### config.mk
export PLATFORM = asap7
export DESIGN_NAME = coherence_bus_arbiter_flat
export DESIGN_NICKNAME = d
export VERILOG_FILES = /design/src/rtl/coherence_bus_arbiter_if.sv /design/src/rtl/coherence_bus_arbiter.sv /design/src/flat_wrapper.sv
export SDC_FILE = /design/constraint.sdc
export NUM_CORES = 1
export LEC_CHECK = 0
export BUFFER_PORTS_ARGS = -buffer_cell BUFx2_ASAP7_75t_R
export CAP_MARGIN = 20
export CORE_ASPECT_RATIO = 0.6
export CORE_UTILIZATION = 51
export CORNER = TC
export CTS_CLUSTER_DIAMETER = 5
export DETAILED_ROUTE_END_ITERATION = 10
export GPL_TIMING_DRIVEN = 0
export PLACE_DENSITY = 0.93
export SLEW_MARGIN = 20
export SYNTH_ARGS = -nofsm -noshare
export SYNTH_HDL_FRONTEND = slang
export SYNTH_SLANG_ARGS = --single-unit
### constraint.sdc
# times in ps, capacitances in fF
create_clock -name clk -period 262 [get_ports clk]
set_input_delay 26.2 -clock clk [delete_from_list [all_inputs] [get_ports clk]]
set_output_delay 26.2 -clock clk [all_outputs]
set_load 5 [all_outputs]
### src/rtl/coherence_bus_arbiter_if.sv
// Bus bundle between the N L1 D-caches, the coherence bus arbiter and dmem strobes.
// master = arbiter side, slave = cache/requester side.
interface coherence_bus_arbiter_if #(
  parameter int N_CPU  = 2,
  parameter int ADDR_W = 13
);
  localparam int CPU_IDX_W = (N_CPU > 1) ? $clog2(N_CPU) : 1;

  logic [N_CPU-1:0]        req_valid;
  logic [2*N_CPU-1:0]      req_op;
  logic [ADDR_W*N_CPU-1:0] req_addr;
  logic [N_CPU-1:0]        snoop_hit;
  logic [2*N_CPU-1:0]      snoop_state;
  logic [N_CPU-1:0]        grant;
  logic [N_CPU-1:0]        done;
  logic [ADDR_W-1:0]       bus_addr;
  logic [1:0]              bus_op;
  logic [N_CPU-1:0]        snoop_req;
  logic [N_CPU-1:0]        inv;
  logic [N_CPU-1:0]        downgrade;
  logic [1:0]              data_sel;
  logic [CPU_IDX_W-1:0]    fwd_src;
  logic                    dmem_re;
  logic                    dmem_we;
  logic                    coh_err;

  modport master (
    input  req_valid, req_op, req_addr, snoop_hit, snoop_state,
    output grant, done, bus_addr, bus_op, snoop_req, inv, downgrade,
           data_sel, fwd_src, dmem_re, dmem_we, coh_err
  );

  modport slave (
    output req_valid, req_op, req_addr, snoop_hit, snoop_state,
    input  grant, done, bus_addr, bus_op, snoop_req, inv, downgrade,
           data_sel, fwd_src, dmem_re, dmem_we, coh_err
  );
endinterface

### src/rtl/coherence_bus_arbiter.sv
// N-core MSI snoopy bus controller: arbitrate, snoop, pick data source (owner cache or dmem).
// Define ARB_ROUND_ROBIN_EN for round-robin arbitration; otherwise lowest index wins.
module coherence_bus_arbiter #(
  parameter int N_CPU    = 2,
  parameter int ADDR_W   = 13,
  parameter int DMEM_LAT = 4
) (
  input logic                    clk,
  input logic                    rst,
  coherence_bus_arbiter_if.master bus
);
  localparam int CPU_IDX_W = (N_CPU > 1) ? $clog2(N_CPU) : 1;
  localparam int CNT_W     = (DMEM_LAT > 1) ? $clog2(DMEM_LAT) : 1;

  localparam logic [1:0] OP_READ  = 2'b00;
  localparam logic [1:0] OP_WRITE = 2'b01;
  localparam logic [1:0] OP_INV   = 2'b10;
  localparam logic [1:0] OP_WB    = 2'b11;

  localparam logic [1:0] SEL_DMEM = 2'b00;
  localparam logic [1:0] SEL_CPU  = 2'b01;
  localparam logic [1:0] SEL_NONE = 2'b11;

  localparam logic [1:0] MSI_I = 2'b00;
  localparam logic [1:0] MSI_S = 2'b01;
  localparam logic [1:0] MSI_M = 2'b10;

  typedef enum logic [2:0] {
    S_IDLE, S_SNOOP, S_RESOLVE, S_XFER, S_MEM, S_DONE
  } state_t;

  state_t               state, res_next;
  logic [N_CPU-1:0]     grant_q, done_q, snoop_req_q;
  logic [N_CPU-1:0]     eff_hit, m_hit, s_hit, res_inv, res_dg;
  logic [CPU_IDX_W-1:0] win_idx, cand, m_lo, s_lo, res_src, fwd_src_q;
  logic                 win_found, res_we, m_multi, in_resolve;
  logic [1:0]           op_q, win_op, res_sel, data_sel_q;
  logic [ADDR_W-1:0]    addr_q, win_addr;
  logic [CNT_W-1:0]     cnt;
  logic                 dmem_re_q, dmem_we_q;
`ifdef ARB_ROUND_ROBIN_EN
  logic [CPU_IDX_W-1:0] rr_ptr;
`endif

  // NOTE: every combinational output gets a default first so no latch is inferred.
  always_comb begin
    win_idx   = '0;
    win_found = 1'b0;
    cand      = '0;
    for (int k = 0; k < N_CPU; k++) begin
`ifdef ARB_ROUND_ROBIN_EN
      cand = CPU_IDX_W'((int'(rr_ptr) + k) % N_CPU);
`else
      cand = CPU_IDX_W'(k);
`endif
      if (!win_found && bus.req_valid[cand]) begin
        win_found = 1'b1;
        win_idx   = cand;
      end
    end
    win_op   = bus.req_op[2*int'(win_idx) +: 2];
    win_addr = bus.req_addr[ADDR_W*int'(win_idx) +: ADDR_W];
  end

  // Owner's own snoop bits are masked; a hit reporting I is treated as a miss.
  always_comb begin
    eff_hit = '0;
    m_hit   = '0;
    s_hit   = '0;
    m_lo    = '0;
    s_lo    = '0;
    for (int i = 0; i < N_CPU; i++) begin
      eff_hit[i] = bus.snoop_hit[i] && !grant_q[i] && (bus.snoop_state[2*i +: 2] != MSI_I);
      m_hit[i]   = eff_hit[i] && (bus.snoop_state[2*i +: 2] == MSI_M);
      s_hit[i]   = eff_hit[i] && (bus.snoop_state[2*i +: 2] == MSI_S);
    end
    for (int i = N_CPU - 1; i >= 0; i--) begin
      if (m_hit[i]) m_lo = CPU_IDX_W'(i);
      if (s_hit[i]) s_lo = CPU_IDX_W'(i);
    end
    m_multi = |(m_hit & (m_hit - N_CPU'(1)));
  end

  always_comb begin
    res_inv  = '0;
    res_dg   = '0;
    res_we   = 1'b0;
    res_sel  = SEL_NONE;
    res_src  = '0;
    res_next = S_DONE;
    case (op_q)
      OP_READ: begin
        if (|m_hit) begin
          res_dg   = N_CPU'(1) << m_lo;
          res_we   = 1'b1;
          res_sel  = SEL_CPU;
          res_src  = m_lo;
          res_next = S_XFER;
        end else if (|s_hit) begin
          res_sel  = SEL_CPU;
          res_src  = s_lo;
          res_next = S_XFER;
        end else begin
          res_sel  = SEL_DMEM;
          res_next = S_MEM;
        end
      end
      OP_WRITE: begin
        res_inv = eff_hit;
        if (|m_hit) begin
          res_sel  = SEL_CPU;
          res_src  = m_lo;
          res_next = S_XFER;
        end else begin
          res_sel  = SEL_DMEM;
          res_next = S_MEM;
        end
      end
      OP_INV: begin
        res_inv = eff_hit;
      end
      default: ;
    endcase
  end

  assign in_resolve    = (state == S_RESOLVE);
  assign bus.grant     = grant_q;
  assign bus.done      = done_q;
  assign bus.bus_addr  = addr_q;
  assign bus.bus_op    = op_q;
  assign bus.snoop_req = snoop_req_q;
  assign bus.inv       = in_resolve ? res_inv : '0;
  assign bus.downgrade = in_resolve ? res_dg  : '0;
  assign bus.coh_err   = in_resolve && m_multi;
  assign bus.data_sel  = in_resolve ? res_sel : data_sel_q;
  assign bus.fwd_src   = in_resolve ? res_src : fwd_src_q;
  assign bus.dmem_re   = dmem_re_q;
  assign bus.dmem_we   = dmem_we_q || (in_resolve && res_we);

  // NOTE: all state uses non-blocking assignments; reset is synchronous and covers every register.
  always_ff @(posedge clk) begin
    if (rst) begin
      state       <= S_IDLE;
      grant_q     <= '0;
      done_q      <= '0;
      snoop_req_q <= '0;
      dmem_re_q   <= 1'b0;
      dmem_we_q   <= 1'b0;
      data_sel_q  <= SEL_NONE;
      fwd_src_q   <= '0;
      addr_q      <= '0;
      op_q        <= OP_READ;
      cnt         <= '0;
`ifdef ARB_ROUND_ROBIN_EN
      rr_ptr      <= '0;
`endif
    end else begin
      done_q      <= '0;
      snoop_req_q <= '0;
      case (state)
        S_IDLE: begin
          if (win_found) begin
            grant_q <= N_CPU'(1) << win_idx;
            op_q    <= win_op;
            addr_q  <= win_addr;
            cnt     <= '0;
`ifdef ARB_ROUND_ROBIN_EN
            rr_ptr  <= (int'(win_idx) == N_CPU - 1) ? '0 : win_idx + 1'b1;
`endif
            if (win_op == OP_WB) begin
              dmem_we_q <= 1'b1;
              state     <= S_MEM;
            end else begin
              snoop_req_q <= ~(N_CPU'(1) << win_idx);
              state       <= S_SNOOP;
            end
          end
        end
        S_SNOOP: state <= S_RESOLVE;
        S_RESOLVE: begin
          data_sel_q <= res_sel;
          fwd_src_q  <= res_src;
          state      <= res_next;
          if (res_next == S_MEM) dmem_re_q <= 1'b1;
          if (res_next == S_DONE) done_q <= grant_q;
        end
        S_XFER: begin
          done_q <= grant_q;
          state  <= S_DONE;
        end
        S_MEM: begin
          if (cnt == CNT_W'(DMEM_LAT - 1)) begin
            dmem_re_q <= 1'b0;
            dmem_we_q <= 1'b0;
            done_q    <= grant_q;
            state     <= S_DONE;
          end else begin
            cnt <= cnt + 1'b1;
          end
        end
        S_DONE: begin
          grant_q    <= '0;
          data_sel_q <= SEL_NONE;
          fwd_src_q  <= '0;
          state      <= S_IDLE;
        end
        default: state <= S_IDLE;
      endcase
    end
  end
endmodule

### src/flat_wrapper.sv
// flat-port wrapper written by rule: the top's interface ports become plain ports
module coherence_bus_arbiter_flat 
#(
  parameter int N_CPU    = 2,
  parameter int ADDR_W   = 13,
  parameter int DMEM_LAT = 4
)
  (clk, rst, bus_req_valid, bus_req_op, bus_req_addr, bus_snoop_hit, bus_snoop_state, bus_grant, bus_done, bus_bus_addr, bus_bus_op, bus_snoop_req, bus_inv, bus_downgrade, bus_data_sel, bus_fwd_src, bus_dmem_re, bus_dmem_we, bus_coh_err);
  coherence_bus_arbiter_if #(.N_CPU(N_CPU), .ADDR_W(ADDR_W)) bus_i ();
  input logic clk;
  input logic rst;
  input wire logic [$bits(bus_i.req_valid)-1:0] bus_req_valid;
  input wire logic [$bits(bus_i.req_op)-1:0] bus_req_op;
  input wire logic [$bits(bus_i.req_addr)-1:0] bus_req_addr;
  input wire logic [$bits(bus_i.snoop_hit)-1:0] bus_snoop_hit;
  input wire logic [$bits(bus_i.snoop_state)-1:0] bus_snoop_state;
  output wire logic [$bits(bus_i.grant)-1:0] bus_grant;
  output wire logic [$bits(bus_i.done)-1:0] bus_done;
  output wire logic [$bits(bus_i.bus_addr)-1:0] bus_bus_addr;
  output wire logic [$bits(bus_i.bus_op)-1:0] bus_bus_op;
  output wire logic [$bits(bus_i.snoop_req)-1:0] bus_snoop_req;
  output wire logic [$bits(bus_i.inv)-1:0] bus_inv;
  output wire logic [$bits(bus_i.downgrade)-1:0] bus_downgrade;
  output wire logic [$bits(bus_i.data_sel)-1:0] bus_data_sel;
  output wire logic [$bits(bus_i.fwd_src)-1:0] bus_fwd_src;
  output wire logic [$bits(bus_i.dmem_re)-1:0] bus_dmem_re;
  output wire logic [$bits(bus_i.dmem_we)-1:0] bus_dmem_we;
  output wire logic [$bits(bus_i.coh_err)-1:0] bus_coh_err;
  assign bus_i.req_valid = bus_req_valid;
  assign bus_i.req_op = bus_req_op;
  assign bus_i.req_addr = bus_req_addr;
  assign bus_i.snoop_hit = bus_snoop_hit;
  assign bus_i.snoop_state = bus_snoop_state;
  assign bus_grant = bus_i.grant;
  assign bus_done = bus_i.done;
  assign bus_bus_addr = bus_i.bus_addr;
  assign bus_bus_op = bus_i.bus_op;
  assign bus_snoop_req = bus_i.snoop_req;
  assign bus_inv = bus_i.inv;
  assign bus_downgrade = bus_i.downgrade;
  assign bus_data_sel = bus_i.data_sel;
  assign bus_fwd_src = bus_i.fwd_src;
  assign bus_dmem_re = bus_i.dmem_re;
  assign bus_dmem_we = bus_i.dmem_we;
  assign bus_coh_err = bus_i.coh_err;
  coherence_bus_arbiter #(.N_CPU(N_CPU), .ADDR_W(ADDR_W), .DMEM_LAT(DMEM_LAT)) u_core (.clk(clk), .rst(rst), .bus(bus_i));
endmodule
==> flow_summary.yaml <==
run_status:
  status: "finished, violations left"
  violations: "negative setup slack"
sta:
  slew_headroom: 0.782
  max_freq_ghz: 3.42
  fin_worst_skew_ps: 4.30
  finalSetupViolCount: 9
  fin_crit_sh: 1.12
  final_max_slew_viol_count: 0
  hold_viol_final: 0
  rsz0062_at_grt: "true"
  fin_tns_setup_ps: -203
  worst_pin_slew_ps: 69.8
  fin_ws_ps: -30.5
  min_period_ps: 292
routing:
  vias: 2716
  ant_nets: 0
  dr_wl_m3_um: 311
  wire_per_inst_um: 1.94
  via_per_inst: 7.19
  drt_first_pass_iters: 4
  wl_m2_um: 267
  drcViolationCount: 0
  totalWireLength_um: 733
  drt_first_iter_violations: 98
  wl_m4_um: 123
synth:
  ys_warn_count: 1
  synth_top_cell_by_area: "DFFHQNx1"
  ys_seq_area_frac: 0.338
  syn-num-nets: 274
  syn_area_um2: 26.8
  ys_top_cells_by_count: "37 x INVx1, 36 x AO21x1, 31 x DFFHQNx1"
  async_reset_ff_frac: 0
  ys_ff_latch: 31
  avgSynthCellArea_um2: 0.114
  yosysUniqueCellTypes: 32
  synth.area.top_cells: "DFFHQNx1 34%, AO21x1 12%, OA211x2 8.7%, AND3x1 8.5%, INVx1 6.0%"
  synthFlopType: "DFFHQNx1"
  netlist_instances: 234
  synth_top_area_frac: 0.338
  yosysMostFrequentCell: "INVx1"
grt:
  grt_max_degree: 11
  grt_usage: 0.102
  first_global_vias: 2360
  grt.overflow.total: 0
  grt_pass1_wl_um: 1120
pwr:
  p_int_mw: 0.448
  p_per_area_nw_per_um2: 19300
  pwr-share-clk: 0.131
  power_switching_mw: 0.280
  combPwrFrac: 0.581
  p_leak_nw: 37.9
  peakVddDrop_mv: 6.84
  switching_share: 0.384
  pwr-share-seq: 0.288
worst_setup_path:
  max_stage_delay_ps: 59
  reg2regPathDepth: 8
  cp_num_cells: 7
  reg2reg_to: "u_core.state[0]$_SDFFE_PP0P_"
  critPathLaunchType: "register"
  crit_path_frequent_cell: "BUFx6f"
  path_buf_inv: 3
  crit_family: "simple AND/OR/NAND/NOR gates"
  critical_path_class: "reg2out"
  cp_slowest_cell: "DFFHQNx1"
  crit_fanout: 3
  cp.arrival_ps: 266
  worstSetupEndpointType: "output pin"
  worstPathRequired_ps: 236
  cp_cell_sequence: "BUFx6f, INVx5, AND3x4, AND2x4, OA211x2, OR2x2, BUFx6f"
  r2r-start: "u_core.state[1]$_SDFFE_PP0P_"
  reg2reg_slack_ps: 5
clock_tree:
  clk_path_buf_depth: 2
  clockRootBuffer: "BUFx2"
  h-tree-depth: 2
  cts_buffers: 5
  cts_tree: "done"
  cts_sinks: 31
  clkTransAtPathRegs_ps: 32
  cts_hold_buf: 0
  clock_latency_ps: 52
flow_run:
  cap_violations: 0
min_path:
  holdPathStages: 3
  min_from: "rst"
  min_to: "u_core.cnt[0]$_SDFFE_PP0P_"
  min_path_type: "in2reg"
layout:
  final_layout_size_suffix_gt1_frac: 0.521
  filler_cell_count: 240
  nNetsFinal: 377
  num_antenna_cells: 0
  fin_area_um2: 37.7
  syn_to_final_growth_pct: 41.0
floorplan:
  coreArea_um2: 50.2
  rows: 20
  die_area_um2: 86.4
  ios: 71
  die_x_um: 11.4
  initial_core_util: 0.534
  die_h_um: 7.61
place:
  io_buffer_count: 70
  dp_hpwl_um: 502
  gp_routability_congestion: 0.548
  placed_cell_area_um2: 33.0
  pre_cts_ws_ps: -3.20
## how the worst max path moves through the flow
stage | to | from
floorplan | u_core.data_sel_q[0]$_SDFFE_PP1P_ | u_core.bus.grant[0]$_SDFFE_PP0P_
global placement | bus_data_sel[0] | u_core.bus.grant[1]$_SDFFE_PP0P_
detailed placement | bus_dmem_we | u_core.state[1]$_SDFFE_PP0P_
CTS | bus_dmem_we | u_core.state[1]$_SDFFE_PP0P_
global route | bus_data_sel[0] | u_core.state[1]$_SDFFE_PP0P_
finish | bus_dmem_we | u_core.state[1]$_SDFFE_PP0P_
## layout make-up
class                           instances  area (µm²)  area share
Multi-Input combinational cell        149        15.3       0.405
Sequential cell                        31        9.04       0.239
Timing Repair Buffer                   95        7.95       0.211
Inverter                               38        1.79      0.0475
Buffer                                 17        1.76      0.0467
Tap cell                               40        1.17      0.0309
Clock buffer                            7       0.685      0.0182
Clock inverter                          1      0.0729     0.00193
## power by group through the flow
| stage | logic [mW] | clock network (mW) | registers, mW |
|---|---|---|---|
| 2_1_floorplan | 0.261 | 0 | 0.215 |
| 3_3_place_gp | 0.324 | 0 | 0.217 |
| 3_5_place_dp | 0.328 | 0 | 0.217 |
| 4_1_cts | 0.392 | 0.0940 | 0.209 |
| 5_1_grt | 0.436 | 0.0981 | 0.211 |
| 6_report | 0.423 | 0.0952 | 0.210 |
## worst min-delay path, delay by kind of cell
family	cells	cell delay [ps]
buffers and inverters	2	44
AOI/OAI and AO/OA	1	12
## state kept, by name (all words and copies together) (netlist names)
name	cells
u_core.bus.grant	2
u_core.cnt	2
u_core.bus.snoop_req	2
u_core.dmem_we_q	1
u_core.fwd_src_q	1
u_core.bus.bus_op	2
u_core.state	3
u_core.data_sel_q	2
u_core.bus.done	2
u_core.bus.bus_addr	13
u_core.bus.dmem_re	1
## cells by family after synthesis
group | Yosys count | synth area share
AOI/OAI and AO/OA | 78 | 0.307
xor gates and xnor gates | 1 | 0.00599
buffers and inverters | 55 | 0.111
DFF | 31 | 0.338
and+or+nand+nor | 69 | 0.239
## what timing repair did
action / in CTS / in global routing
pin swaps: 7 / 12
cloned: 0 / 2
hold endpoints to repair: 0 / 0
setup endpoints to repair: 9 / 24
gates resized for setup: 46 / 10
setup buffers: 20 / 4
## layer usage
layer | vias to the layer above | track usage | share of wire
M6 | 0 | 0 | 0
M7 | - | 0 | 0
M4 | 43 | 0.0384 | 0.17
M2 | 1391 | 0.256 | 0.36
M3 | 270 | 0.176 | 0.42
M1 | 1012 | - | -
M5 | 0 | 0.0312 | 0.042
## per-stage QoR
stage	utilization	hold WS, ps	power, mW	instances
after floorplan	-	51.9	0.477	234
after global placement	0.659	66.0	0.541	344
after detailed placement	0.659	67.0	0.545	344
after CTS	0.736	16.3	0.695	372
after global routing	0.753	15.7	0.746	378
final	0.753	15.8	0.727	378
## cell usage in the layout, fill, tap and decap left out, types with 3 or more instances in the layout
cell type / instances
AO21x1: 36
AND2x2: 4
AOI21x1: 6
INVx2: 3
OR3x1: 7
BUFx2: 75
BUFx6f: 15
INVx1: 33
OR4x1: 3
OA21x2: 9
OA211x2: 20
NOR2x1: 9
BUFx4f: 3
BUFx3: 25
AND3x1: 24
DFFHQNx1: 31
NAND2x1: 5
AND2x4: 4
Note: power is estimated with default switching activity, not from simulation.
